$ cat src/rtl/imem_loader.sv
// Byte-stream instruction-memory loader: assembles little-endian words and writes them out.
// Optional trailing checksum byte enabled by defining IMEM_LOADER_CHECKSUM_EN.
module imem_loader #(
  parameter int DEPTH = 64
) (
  input  logic        clk,
  input  logic        rst,
  input  logic        start,
  input  logic [6:0]  len,
  input  logic        in_valid,
  input  logic [7:0]  in_data,
  output logic        in_ready,
  output logic        we,
  output logic [31:0] waddr,
  output logic [31:0] wdata,
  output logic        busy,
  output logic        done,
  output logic        err
);
  localparam int IW = $clog2(DEPTH + 1);

  typedef enum logic [2:0] {
    IDLE,
    RECV,
    WRITE,
`ifdef IMEM_LOADER_CHECKSUM_EN
    CHECK,
`endif
    FINISH
  } state_t;

  state_t      state, state_n;
  logic [IW-1:0] idx;
  logic [1:0]  bcnt;
  logic [6:0]  len_q;
  logic        err_q;
  logic        fire, len_ok, last_word, ck_fail;

  assign fire      = in_valid && in_ready;
  assign len_ok    = (len != 7'd0) && (32'(len) <= DEPTH);
  assign last_word = (32'(idx) + 32'd1) == 32'(len_q);

`ifdef IMEM_LOADER_CHECKSUM_EN
  logic [7:0] sum;
  assign ck_fail = (state == CHECK) && fire && (in_data != sum);
`else
  assign ck_fail = 1'b0;
`endif

  always_ff @(posedge clk) begin
    if (rst) state <= IDLE;
    else     state <= state_n;
  end

  always_comb begin
    state_n = state;
    case (state)
      IDLE:   if (start && len_ok) state_n = RECV;
      RECV:   if (fire && bcnt == 2'd3) state_n = WRITE;
`ifdef IMEM_LOADER_CHECKSUM_EN
      WRITE:  state_n = last_word ? CHECK : RECV;
      CHECK:  if (fire) state_n = (in_data == sum) ? FINISH : IDLE;
`else
      WRITE:  state_n = last_word ? FINISH : RECV;
`endif
      FINISH: state_n = IDLE;
      default: state_n = IDLE;
    endcase
  end

  always_ff @(posedge clk) begin
    if (rst) begin
      idx   <= '0;
      bcnt  <= '0;
      len_q <= '0;
      wdata <= '0;
      err_q <= 1'b0;
`ifdef IMEM_LOADER_CHECKSUM_EN
      sum   <= '0;
`endif
    end else begin
      err_q <= ((state == IDLE) && start && !len_ok) || ck_fail;
      case (state)
        IDLE: if (start && len_ok) begin
          len_q <= len;
          idx   <= '0;
          bcnt  <= '0;
`ifdef IMEM_LOADER_CHECKSUM_EN
          sum   <= '0;
`endif
        end
        RECV: if (fire) begin
          wdata[{bcnt, 3'b000} +: 8] <= in_data;
          bcnt <= bcnt + 2'd1;
`ifdef IMEM_LOADER_CHECKSUM_EN
          sum  <= sum + in_data;
`endif
        end
        WRITE: idx <= idx + 1'b1;
        default: ;
      endcase
    end
  end

  // Address is gated to WRITE so the post-increment index (== len) never leaks out.
  assign waddr    = (state == WRITE) ? (32'(idx) << 2) : 32'd0;
  assign we       = (state == WRITE);
  assign done     = (state == FINISH);
  assign busy     = (state != IDLE);
  assign err      = err_q;
`ifdef IMEM_LOADER_CHECKSUM_EN
  assign in_ready = (state == RECV) || (state == CHECK);
`else
  assign in_ready = (state == RECV);
`endif
endmodule

$ cat config.mk
export PLATFORM = ihp-sg13g2
export DESIGN_NAME = imem_loader
export DESIGN_NICKNAME = d
export VERILOG_FILES = /design/src/rtl/imem_loader.sv
export SDC_FILE = /design/constraint.sdc
export NUM_CORES = 1
export LEC_CHECK = 0
export ABC_AREA = 1
export BUFFER_PORTS_ARGS = -buffer_cell sg13g2_buf_2
export CORE_UTILIZATION = 47
export DETAILED_ROUTE_END_ITERATION = 16
export GPL_TIMING_DRIVEN = 0
export PLACE_DENSITY = 0.77
export SETUP_SLACK_MARGIN = 0.02
export SLEW_MARGIN = 20
export SYNTH_ARGS = -nofsm -noshare
export SYNTH_HDL_FRONTEND = slang
export SYNTH_SLANG_ARGS = --single-unit
export TNS_END_PERCENT = 5
$ cat constraint.sdc
create_clock -name clk -period 1.05 [get_ports clk]
set_clock_uncertainty 0.1 [all_clocks]
set_input_delay 0.1575 -clock clk [delete_from_list [all_inputs] [get_ports clk]]
set_output_delay 0.1575 -clock clk [all_outputs]
set_load 0.02 [all_outputs]
# Word level (Yosys, flattened, before mapping)
# Cells that the tools add are included.
# totals
in_bits	19
regBits	52
elab_cells	49
out_inout_bits	69
# classes
reduce_logical	17
n_addsub	4
muxes	11
order_cmp	1
eq_ne	8
shifts	2
# ops
op	n
$bwmux 32	1
$shift 8x7->32 const A	1
$shiftx 8x7->32	1
$pmux 7 s2	1
$mux 9	1
$pmux 3 s3	1
$add 7x1->8 const B	1
$eq 8x7->1	1
$reduce_and 2->1	4
$add 7x1->7 const B	1
$le 7x7->1 const B	1
$mux 7	1
$neg 5->7	1
$reduce_bool 7->1	1
$eq 3x2->1 const B	2
$logic_and 1x1->1	6
$mux 2	3
$mux 3	2
$ne 2x1->1 const B	2
$pmux 2 s2	1
$reduce_bool 2->1	2
$eq 3x1->1 const B	1
$logic_not 3->1	1
$reduce_and 3->1	1
other kinds (5)	5

# Logic depth before layout (Yosys ltp)
# Gate-level depths: netlist of run 1.
# logic_depth
word_depth	5
mapped_depth	10
mapped_depth_nobuf	10

# Worst setup path after synthesis of run 1
# Ideal clock, no wire load.
# synth_path
path_type	reg2reg
from	reg state[0]
to	reg wdata[14]
path_stages_with_launch	10
setup_time_ns	0.122
required_ns	0.828
arrival_ns	0.894
setup_slack_ns	-0.066
cell_sequence	dfrbpq_1 > inv_4 > nor2_2 > nand2_2 > inv_2 > nand3b_1 > buf_4 > buf_8 > o21ai_1 > a21oi_1
# synth_via
elab_chain_cells	3
# synth_rtl
element	line_no	text
start: declaration	32	state_t state, state_n;
start signal: assignment	52	else state <= state_n;
$eq 3x1->1 *	114	assign in_ready = (state == RECV);
net in_ready	12	output logic in_ready,
$logic_and 1x1->1	39	assign fire = in_valid && in_ready;
$reduce_and 2->1 (no source line) *	--	
end signal: indexed assignment	93	wdata[{bcnt, 3'b000} +: 8] <= in_data;
end: declaration	15	output logic [31:0] wdata,
# Mark *: on every way through the listed nets, which the timed path passes. The rest lies on a longest branch.
# A chain may end at the register's enable or synchronous reset.

# Final worst setup path of run 1
# layout_path
from	reg idx[0]
to	reg state[1]
# layout_via
elab_chain_cells	4
# layout_rtl
element	line_no	text
start: declaration	33	logic [IW-1:0] idx;
start signal: assignment	99	WRITE: idx <= idx + 1'b1;
$add 7x1->8	41	assign last_word = (32'(idx) + 32'd1) == 32'(len_q);
$eq 8x7->1	41	
$mux 2	64	WRITE: state_n = last_word ? FINISH : RECV;
$pmux 3 s3	57	case (state)
# Every way passes these cells.

==> results of run 1 <==
==> worst min-delay path: cells and delay by family <==
| kind | cells | cell delay, ns |
|---|---|---|
| and+or+nand+nor | 2 | 0.10 |
| buffers and inverters | 1 | 0.06 |
==> stage by stage <==
| step | total power (uW) | cells |
|---|---|---|
| 6_report | 4090 | 504 |
| 5_1_grt | 4250 | 504 |
| 4_1_cts | 4060 | 495 |
| 3_5_place_dp | 3290 | 470 |
| 3_3_place_gp | 3260 | 459 |
| 2_1_floorplan | 3120 | 398 |
==> cells by family (layout without fill, tap and decap cells) <==
logic type / after synthesis / count (layout) / synth area share, %
XOR/XNOR: 5 / 5 / 1.52
AO/OA/AOI/OAI: 91 / 91 / 17.4
other: 2 / 76 / 0.305
buffers and inverters: 92 / 198 / 13.6
flip-flops: 51 / 51 / 52.5
AND/OR/NAND/NOR: 83 / 83 / 14.7
==> flip-flops by register name, indices dropped and copies added (netlist names) <==
name / cells
bcnt: 2
err: 1
idx: 7
len_q: 7
state: 2
wdata: 32
==> cell type report <==
class	count	share of cell area (%)
Clock buffer	9	1.99
Buffer	38	5.28
Tie cell	76	8.41
Multi-Input combinational cell	179	25.7
Inverter	54	4.93
Sequential cell	51	38.2
Timing Repair Buffer	92	15.1
Clock inverter	5	0.415
==> what timing repair did <==
item	CTS	global route
pin swaps	2	16
resized for setup	17	42
setup buffers	10	9
hold buffers	1	0
endpoints found under the setup margin	58	59
endpoints found under the hold margin	1	0
==> cell usage after synthesis <==
| library cell | count | share of area (%) |
|---|---|---|
| inv_1 | 52 | 5.9 |
| nor3_1 | 1 | 0.19 |
| nor2_1 | 18 | 2.7 |
| dfrbpq_1 | 51 | 52 |
| a21oi_2 | 1 | 0.30 |
| xnor2_1 | 4 | 1.2 |
| nand2_2 | 6 | 1.4 |
| buf_4 | 5 | 1.5 |
| tielo | 1 | 0.15 |
| nor3_2 | 1 | 0.34 |
| inv_2 | 1 | 0.15 |
| nor2_2 | 2 | 0.46 |
| nand4_1 | 1 | 0.23 |
| buf_8 | 2 | 0.99 |
| buf_2 | 1 | 0.19 |
| nand3_1 | 18 | 3.4 |
| tiehi | 1 | 0.15 |
| buf_1 | 30 | 4.6 |
| xor2_1 | 1 | 0.30 |
| nand3b_1 | 2 | 0.53 |
| nand2b_2 | 1 | 0.30 |
| inv_4 | 1 | 0.23 |
| nand2_1 | 32 | 4.9 |
| nand2b_1 | 1 | 0.19 |
| a21oi_1 | 48 | 9.1 |
| o21ai_1 | 42 | 8.0 |
==> worst paths after layout <==
| path | startpoint | endpoint | slack (ns) |
|---|---|---|---|
| setup / recovery | idx[0] | state[1] | -0.23 |
| hold / removal | start | err | 0.03 |
| setup reg to reg | idx[0] | state[1] | -0.23 |
| hold reg to reg | wdata[15] | wdata[15] | 0.19 |
==> layer usage <==
layer | up-vias | wire length (microns) | global-route usage, %
Metal5 | - | 0 | 0
Metal4 | 0 | 188 | 0.0511
Metal3 | 51 | 4420 | 11.8
Metal2 | 1108 | 5800 | 19.7
Metal1 | 1335 | - | -
==> power groups by stage <==
stage	sequential [uW]	combinational [uW]	clock (uW)
floorplan	2850	276	0
global placement	2820	438	0
detailed placement	2830	460	0
CTS	2790	489	786
global route	2790	597	859
finish	2790	543	760
==> results_dict.tcl, run 1 <==
set metrics [dict create \
    yosys_warnings 1 \
    fp.coreArea_sq_mm 0.00986 \
    max_stage_delay_ns 0.22 \
    clk_latency_ns 0.23 \
    cp_data_required_time_ns 1.06 \
    gr-total-overflow 0 \
    seq_area_sq_mm 0.00251 \
    maxCapViolations 0 \
    mostFrequentLayoutCell "buf_2" \
    clkTransAtPathRegs_ns 0.05 \
    drt-initial-drc-count 187 \
    num_vias 2494 \
    critPathKind "register to register" \
    stdcell_area_sq_mm 0.00656 \
    synthToLayoutAreaGrowth_pct 37.7 \
    slew_viol_final 0 \
    critPathSlowestCell "dfrbpq_2" \
    route.detailed.drc 0 \
    path_depth 9 \
    violations "setup timing" \
    holdWs_ns 0.0282 \
    p_seq_share_pct 68.2 \
    gp_congestion 0.504 \
    wl_mm 10.4 \
    drv_fanout 0 \
    worstPathArrival_ns 1.28 \
    reg2reg_depth 9 \
    avgSynthCellArea_sq_um 14.7 \
    cts_tree "done" \
    htreeDepth 3 \
    ios 88 \
    numCtsBuffers 9 \
    mostFrequentLayoutCells "buf_2, inv_1, tiehi" \
    gr-usage-all-layers_pct 7.67 \
    grt_pass1_wl_mm 15.6 \
    vdd_ir_drop_max_mv 9.08 \
    switching_share_pct 19.7 \
    fin_nets 520 \
    setup_viol 38 \
    min_period_ns 1.28 \
    netlist_instances 324 \
    hold_violations 0 \
    period_share_pct 122 \
    path_buf_inv 1 \
    post_drt_wl_per_cell_microns 20.7 \
    cts.path.max_buffers 2 \
    path_max_fanout 5 \
    setup_slack_ns -0.227 \
    place_ws_ns -0.315 \
    chipWidth_microns 136 \
    antenna_found_initial 0 \
    clkSinkCount 51 \
    cts-root-buf "buf_4" \
    n_tap_cell 0 \
    start_util_pct 48.3 \
    pwr-share-clk_pct 18.6 \
    netlist-cell-type-count 26 \
    ys_seq_area_share_pct 52.5 \
    grt_start_max_net_pins 9 \
    drive_gt1_share_pct 26.4 \
    ant_nets 0 \
    die_h_microns 136 \
    fin_util_pct 66.5 \
    powerDensity_mw_per_mm2 624 \
    power_frac_comb_pct 13.3 \
    timing.fmax_ghz 0.783 \
    post_dp_cell_area_sq_mm 0.00593 \
    drt-pass1-iter-count 4 \
    multi_input_area_sq_mm 0.00168 \
    port_buffers 61 \
    p_int_uw 3290 \
    ys_ff_latch 51 \
    path_cells "nand2_2 > nor2_2 > nand3_1 > buf_1 > nand2_1 > xnor2_1 > nor2_2 > nand2_2 > a21oi_2" \
    leakagePower_uw 0.237 \
    synth_area_sq_mm 0.00476 \
    cpLargestDelayFamily "simple AND/OR/NAND/NOR gates" \
    setup_tns_ns -1.91 \
    critPathCaptureType "register" \
    rsz0062_at_grt "yes" \
    grt_pass1_vias 2535 \
    holdPathStages 3 \
    worstMarginPinSlew_ns 0.209 \
    antenna_cells 0 \
    cp-start-kind "register" \
    routed_via_density 4.95 \
    status "finished with violations" \
    num_rows 26 \
    max_slew_margin_pct 91.7 \
    die-area_sq_mm 0.0184 \
    dpl.hpwl_mm 7.96 \
    fillers 524 \
    hp-class "primary input to register" \
    netSwitchingPower_uw 807 \
]
No activity file was read; power rests on OpenSTA's default activity.
==> inputs of run 2 (changes only) <==
CORE_UTILIZATION = 52   (was 47)
PLACE_DENSITY = 0.88   (was 0.77)
clock period = 1.4 ns   (was 1.05 ns; I/O delays follow)
==> results_dict.tcl, run 2 (synthesis results as in run 1) <==
set metrics [dict create \
    dpl.hpwl_mm 8.12 \
    fp.coreArea_sq_mm 0.00862 \
    n_tap_cell 0 \
    num_vias 2357 \
    p_seq_share_pct 69.3 \
    chipWidth_microns 131 \
    holdWs_ns 0.0595 \
    crit-reg2reg-launch "state[0]" \
    htreeDepth 3 \
    cp_data_required_time_ns 1.41 \
    vdd_ir_drop_max_mv 7.28 \
    path_buf_inv 4 \
    switching_share_pct 19.3 \
    ios 88 \
    status "complete, no violations" \
    route.detailed.drc 0 \
    hold_end "err" \
    cts_tree "done" \
    largestRegisters "wdata (32), idx (7), len_q (7)" \
    holdPathStages 3 \
    hp-class "primary input to register" \
    slew_viol_final 0 \
    finalNonFillerCells 488 \
    mostFrequentLayoutCell "buf_2" \
    cts.path.max_buffers 2 \
    cp-start-kind "register" \
    maxCapViolations 0 \
    drive_gt1_share_pct 19.9 \
    cts-root-buf "buf_4" \
    leakagePower_uw 0.183 \
    routed_via_density 4.83 \
    drt-pass1-iter-count 4 \
    ant_nets 0 \
    min_period_ns 1.28 \
    critPathCaptureType "register" \
    drt-initial-drc-count 139 \
    path_depth 9 \
    antenna_cells 0 \
    pwr-share-clk_pct 18.6 \
    gr-usage-all-layers_pct 8.16 \
    mostFrequentLayoutCells "buf_2, inv_1, tiehi" \
    grt_pass1_vias 2559 \
    grt_start_max_net_pins 9 \
    die-area_sq_mm 0.0171 \
    period_share_pct 91.6 \
    hold_violations 0 \
    worstMarginPinSlew_ns 0.194 \
    path_cells "inv_4 > nor2_2 > nand2_2 > inv_2 > nand2_2 > buf_4 > buf_1 > o21ai_1 > a21oi_1" \
    wl_mm 9.90 \
    gp_congestion 0.510 \
    gr-total-overflow 0 \
    setup_viol 0 \
    fin_nets 504 \
    synthToLayoutAreaGrowth_pct 29.0 \
    placed_cells 470 \
    clkTransAtPathRegs_ns 0.05 \
    largest_reg_flops 32 \
    p_int_uw 2440 \
    critPathSlowestCell "dfrbpq_2" \
    clk_latency_ns 0.23 \
    power_frac_comb_pct 12.0 \
    path_max_fanout 8 \
    rrSetupSlack_ns 0.12 \
    start_util_pct 55.2 \
    num_rows 24 \
    max_stage_delay_ns 0.22 \
    port_buffers 61 \
    rsz0062_at_grt "yes" \
    min_from "start" \
    clkSinkCount 51 \
    drv_fanout 0 \
    max_slew_margin_pct 92.2 \
    netSwitchingPower_uw 582 \
    numCtsBuffers 9 \
    reg2reg_depth 9 \
    die_h_microns 131 \
    powerDensity_mw_per_mm2 491 \
    antenna_found_initial 0 \
    crit_top_cell "nand2_2" \
    grt_pass1_wl_mm 15.8 \
    critPathKind "register to register" \
    r2r_end "wdata[7]" \
    cpLargestDelayFamily "buffers and inverters" \
    worstPathArrival_ns 1.29 \
    timing.fmax_ghz 0.780 \
    power_uw 3020 \
    regMostFlops "wdata" \
    post_drt_wl_per_cell_microns 20.3 \
]
-- run 2: cell count changes in the layout (fill, tap and decap cells not counted), moves of 3 or more --
cell	before	now
a21oi_1	43	48
a21oi_2	6	1
buf_1	46	42
buf_16	3	0
buf_4	21	14
inv_1	53	56
nand2_1	25	32
nand2_2	13	6
nor2_1	10	17
nor2_2	10	3
-- run 2: how the worst max path moves through the flow --
stage | startpoint | to | slack, ns
final | state[0] | wdata[7] | 0.12
after global placement | len[4] | len_q[3] | 0.1
after detailed placement | len[0] | len_q[3] | -0.04
after global routing | idx[0] | state[1] | 0.01
after CTS | state[0] | wdata[15] | 0.03
after floorplan | state[0] | wdata[14] | 0.28
-- run 2: power by group through the flow --
stage	combinational [uW]	clock (uW)	sequential, uW
after floorplan	206	0	2140
after global placement	328	0	2110
after detailed placement	344	0	2120
after CTS	348	572	2090
after global routing	406	628	2090
final	363	562	2090
-- run 2: stage by stage --
stage | utilization [%] | setup WS [ns] | cell area (sq um) | setup TNS (ns)
3_5_place_dp | 68.8 | -0.0384 | 5930 | -0.101
4_1_cts | 70.8 | 0.0321 | 6110 | 0
2_1_floorplan | - | 0.284 | 5300 | 0
3_3_place_gp | 67.9 | 0.0997 | 5850 | 0
5_1_grt | 71.2 | 0.0143 | 6140 | 0
6_report | 71.2 | 0.118 | 6140 | 0
-- run 2: layer usage --
| layer | GRT usage [%] | routed length [microns] | part of all wire, % |
|---|---|---|---|
| Metal3 | 12.4 | 4150 | 42 |
| Metal5 | 0 | 0 | 0 |
| Metal4 | 0.273 | 305 | 3.1 |
| Metal2 | 21.1 | 5450 | 55 |
-- run 2: cell type report --
| class | instances | area, sq um |
|---|---|---|
| sequential | 51 | 2500 |
| fill | 420 | 2480 |
| multi-input combinational | 179 | 1610 |
| timing repair buffer | 76 | 675 |
| tie | 76 | 552 |
| buffer | 38 | 347 |
| inverter | 54 | 303 |
| clock buffer | 9 | 131 |
| clock inverter | 5 | 27.2 |
-- run 2: tightest hold or removal path, stage by stage --
cell and delay [ns]:
buf_2 0.06, nand2_1 0.05, nor3_1 0.04
-- run 2: timing repair --
action                                  CTS  global route
endpoints found under the setup margin    0            18
setup buffers                             0             3
resized for setup                         0             6
hold buffers                              1             0
hold endpoints to repair                  1             0
==> inputs of run 3 (changes only) <==
PLACE_DENSITY = 0.81   (was 0.88)
SETUP_SLACK_MARGIN = default   (was 0.02)
SLEW_MARGIN = 30   (was 20)
==> results_dict.tcl, run 3 (synthesis results as in run 1) <==
set metrics [dict create \
    status "complete, no violations" \
    setup_viol 0 \
    finalNonFillerCells 487 \
    die-area_sq_mm 0.0171 \
    worstPathArrival_ns 1.32 \
    p_int_uw 2430 \
    cts-root-buf "buf_4" \
    mostFrequentLayoutCell "buf_2" \
    chipWidth_microns 131 \
    antenna_found_initial 0 \
    drv_fanout 0 \
    fp.coreArea_sq_mm 0.00862 \
    htreeDepth 3 \
    timing.fmax_ghz 0.769 \
    slew_viol_final 0 \
    drive_gt1_share_pct 19.5 \
    max_slew_margin_pct 92.7 \
    clk_latency_ns 0.23 \
    num_rows 24 \
    leakagePower_uw 0.182 \
    routed_via_density 4.90 \
    critPathSlowestCell "dfrbpq_1" \
    numCtsBuffers 9 \
    dpl.hpwl_mm 8.18 \
    drt-initial-drc-count 139 \
    start_util_pct 55.2 \
    die_h_microns 131 \
    setup_slack_ns 0.0990 \
    cp_data_required_time_ns 1.41 \
    drt-pass1-iter-count 4 \
    cp-start-kind "register" \
    maxCapViolations 0 \
    critPathCaptureType "register" \
    clkTransAtPathRegs_ns 0.05 \
    ios 88 \
    synthToLayoutAreaGrowth_pct 28.7 \
    largestRegisters "wdata (32), idx (7), len_q (7)" \
    gp_congestion 0.520 \
    netSwitchingPower_uw 592 \
    wl_mm 9.87 \
    hp-class "primary input to register" \
    fin_nets 503 \
    powerDensity_mw_per_mm2 493 \
    gr-total-overflow 0 \
    period_share_pct 92.9 \
    p_seq_share_pct 69.2 \
    cts_tree "done" \
    post_drt_wl_per_cell_microns 20.3 \
    ant_nets 0 \
    placed_cells 470 \
    mostFrequentLayoutCells "buf_2, inv_1, tiehi" \
    gr-usage-all-layers_pct 8.05 \
    path_max_fanout 8 \
    antenna_cells 0 \
    grt_pass1_wl_mm 15.3 \
    clkSinkCount 51 \
    pwr-share-clk_pct 19.0 \
    largest_reg_flops 32 \
    min_period_ns 1.30 \
    power_frac_comb_pct 11.9 \
    max_stage_delay_ns 0.22 \
    n_tap_cell 0 \
    regMostFlops "wdata" \
    place_ws_ns -0.0251 \
    vdd_ir_drop_max_mv 6.30 \
    critPathKind "register to register" \
    switching_share_pct 19.6 \
    num_vias 2385 \
    worstMarginPinSlew_ns 0.184 \
    hold_violations 0 \
    grt_pass1_vias 2467 \
    cts.path.max_buffers 2 \
    port_buffers 61 \
    path_cells "nor2_1 > nand2_1 > nand2b_2 > buf_2 > buf_1 > o21ai_1 > a21oi_1" \
    route.detailed.drc 0 \
    grt_start_max_net_pins 9 \
]
==> run 3: cell types whose count changed in the layout (fill, tap and decap cells not counted) <==
cell      change
buf_1         -1
dfrbpq_1      +1
nor2_1        +1
dfrbpq_2      -1
nor2_2        -1
==> run 3: timing repair <==
item,in CTS,in global routing
hold endpoints to repair,1,0
resized for setup,0,4
hold buffers,1,0
setup buffers,0,2
endpoints found under the setup margin,0,15
==> run 3: cell type report <==
cell class              count  area [sq um]
repair buffers             75           668
fillers                   436          2490
multi-input cells         179          1600
clock buffers               9           131
tie cells                  76           552
flip-flops and latches     51          2500
inverters                  54           303
clock inverters             5          27.2
plain buffers              38           347
==> run 3: per-stage QoR <==
stage               utilization (%)  instance area (sq um)  power (uW)  hold WS (ns)   TNS [ns]
global placement               67.9                   5850        2440         0.175          0
CTS                            70.8                   6110        3020        0.0670          0
detailed placement             68.8                   5930        2460         0.178    -0.0257
finish                         71.1                   6130        3020        0.0726          0
floorplan                         -                   5300        2340         0.174          0
global route                   71.1                   6130        3130        0.0668  -0.000414
==> run 3: worst paths after layout <==
kind,startpoint,endpoint,slack [ns],cells after the start
max,state[0],len_q[5],0.1,7
min,start,err,0.07,3
max reg2reg,state[0],len_q[5],0.1,7
min reg2reg,wdata[8],wdata[8],0.19,2
==> run 3: layer usage <==
layer	vias to the layer above	track usage, %	wire, microns
Metal1	1297	-	-
Metal3	47	12.7	4400
Metal4	0	0	322
Metal2	1041	20.4	5150
Metal5	-	0	0
==> run 3: power by group through the flow <==
| stage | Combinational [uW] | Sequential (uW) | Clock [uW] |
|---|---|---|---|
| after global routing | 397 | 2090 | 637 |
| after floorplan | 206 | 2140 | 0 |
| after CTS | 348 | 2090 | 586 |
| after global placement | 328 | 2110 | 0 |
| after detailed placement | 344 | 2120 | 0 |
| final | 359 | 2090 | 573 |
==> run 3: critical path: cells and delay by family, from the launching register on <==
kind | cells | cell delay [ns]
AO/OA/AOI/OAI | 2 | 0.20
flip-flops | 1 | 0.22
AND/OR/NAND/NOR | 3 | 0.41
buffers and inverters | 2 | 0.27
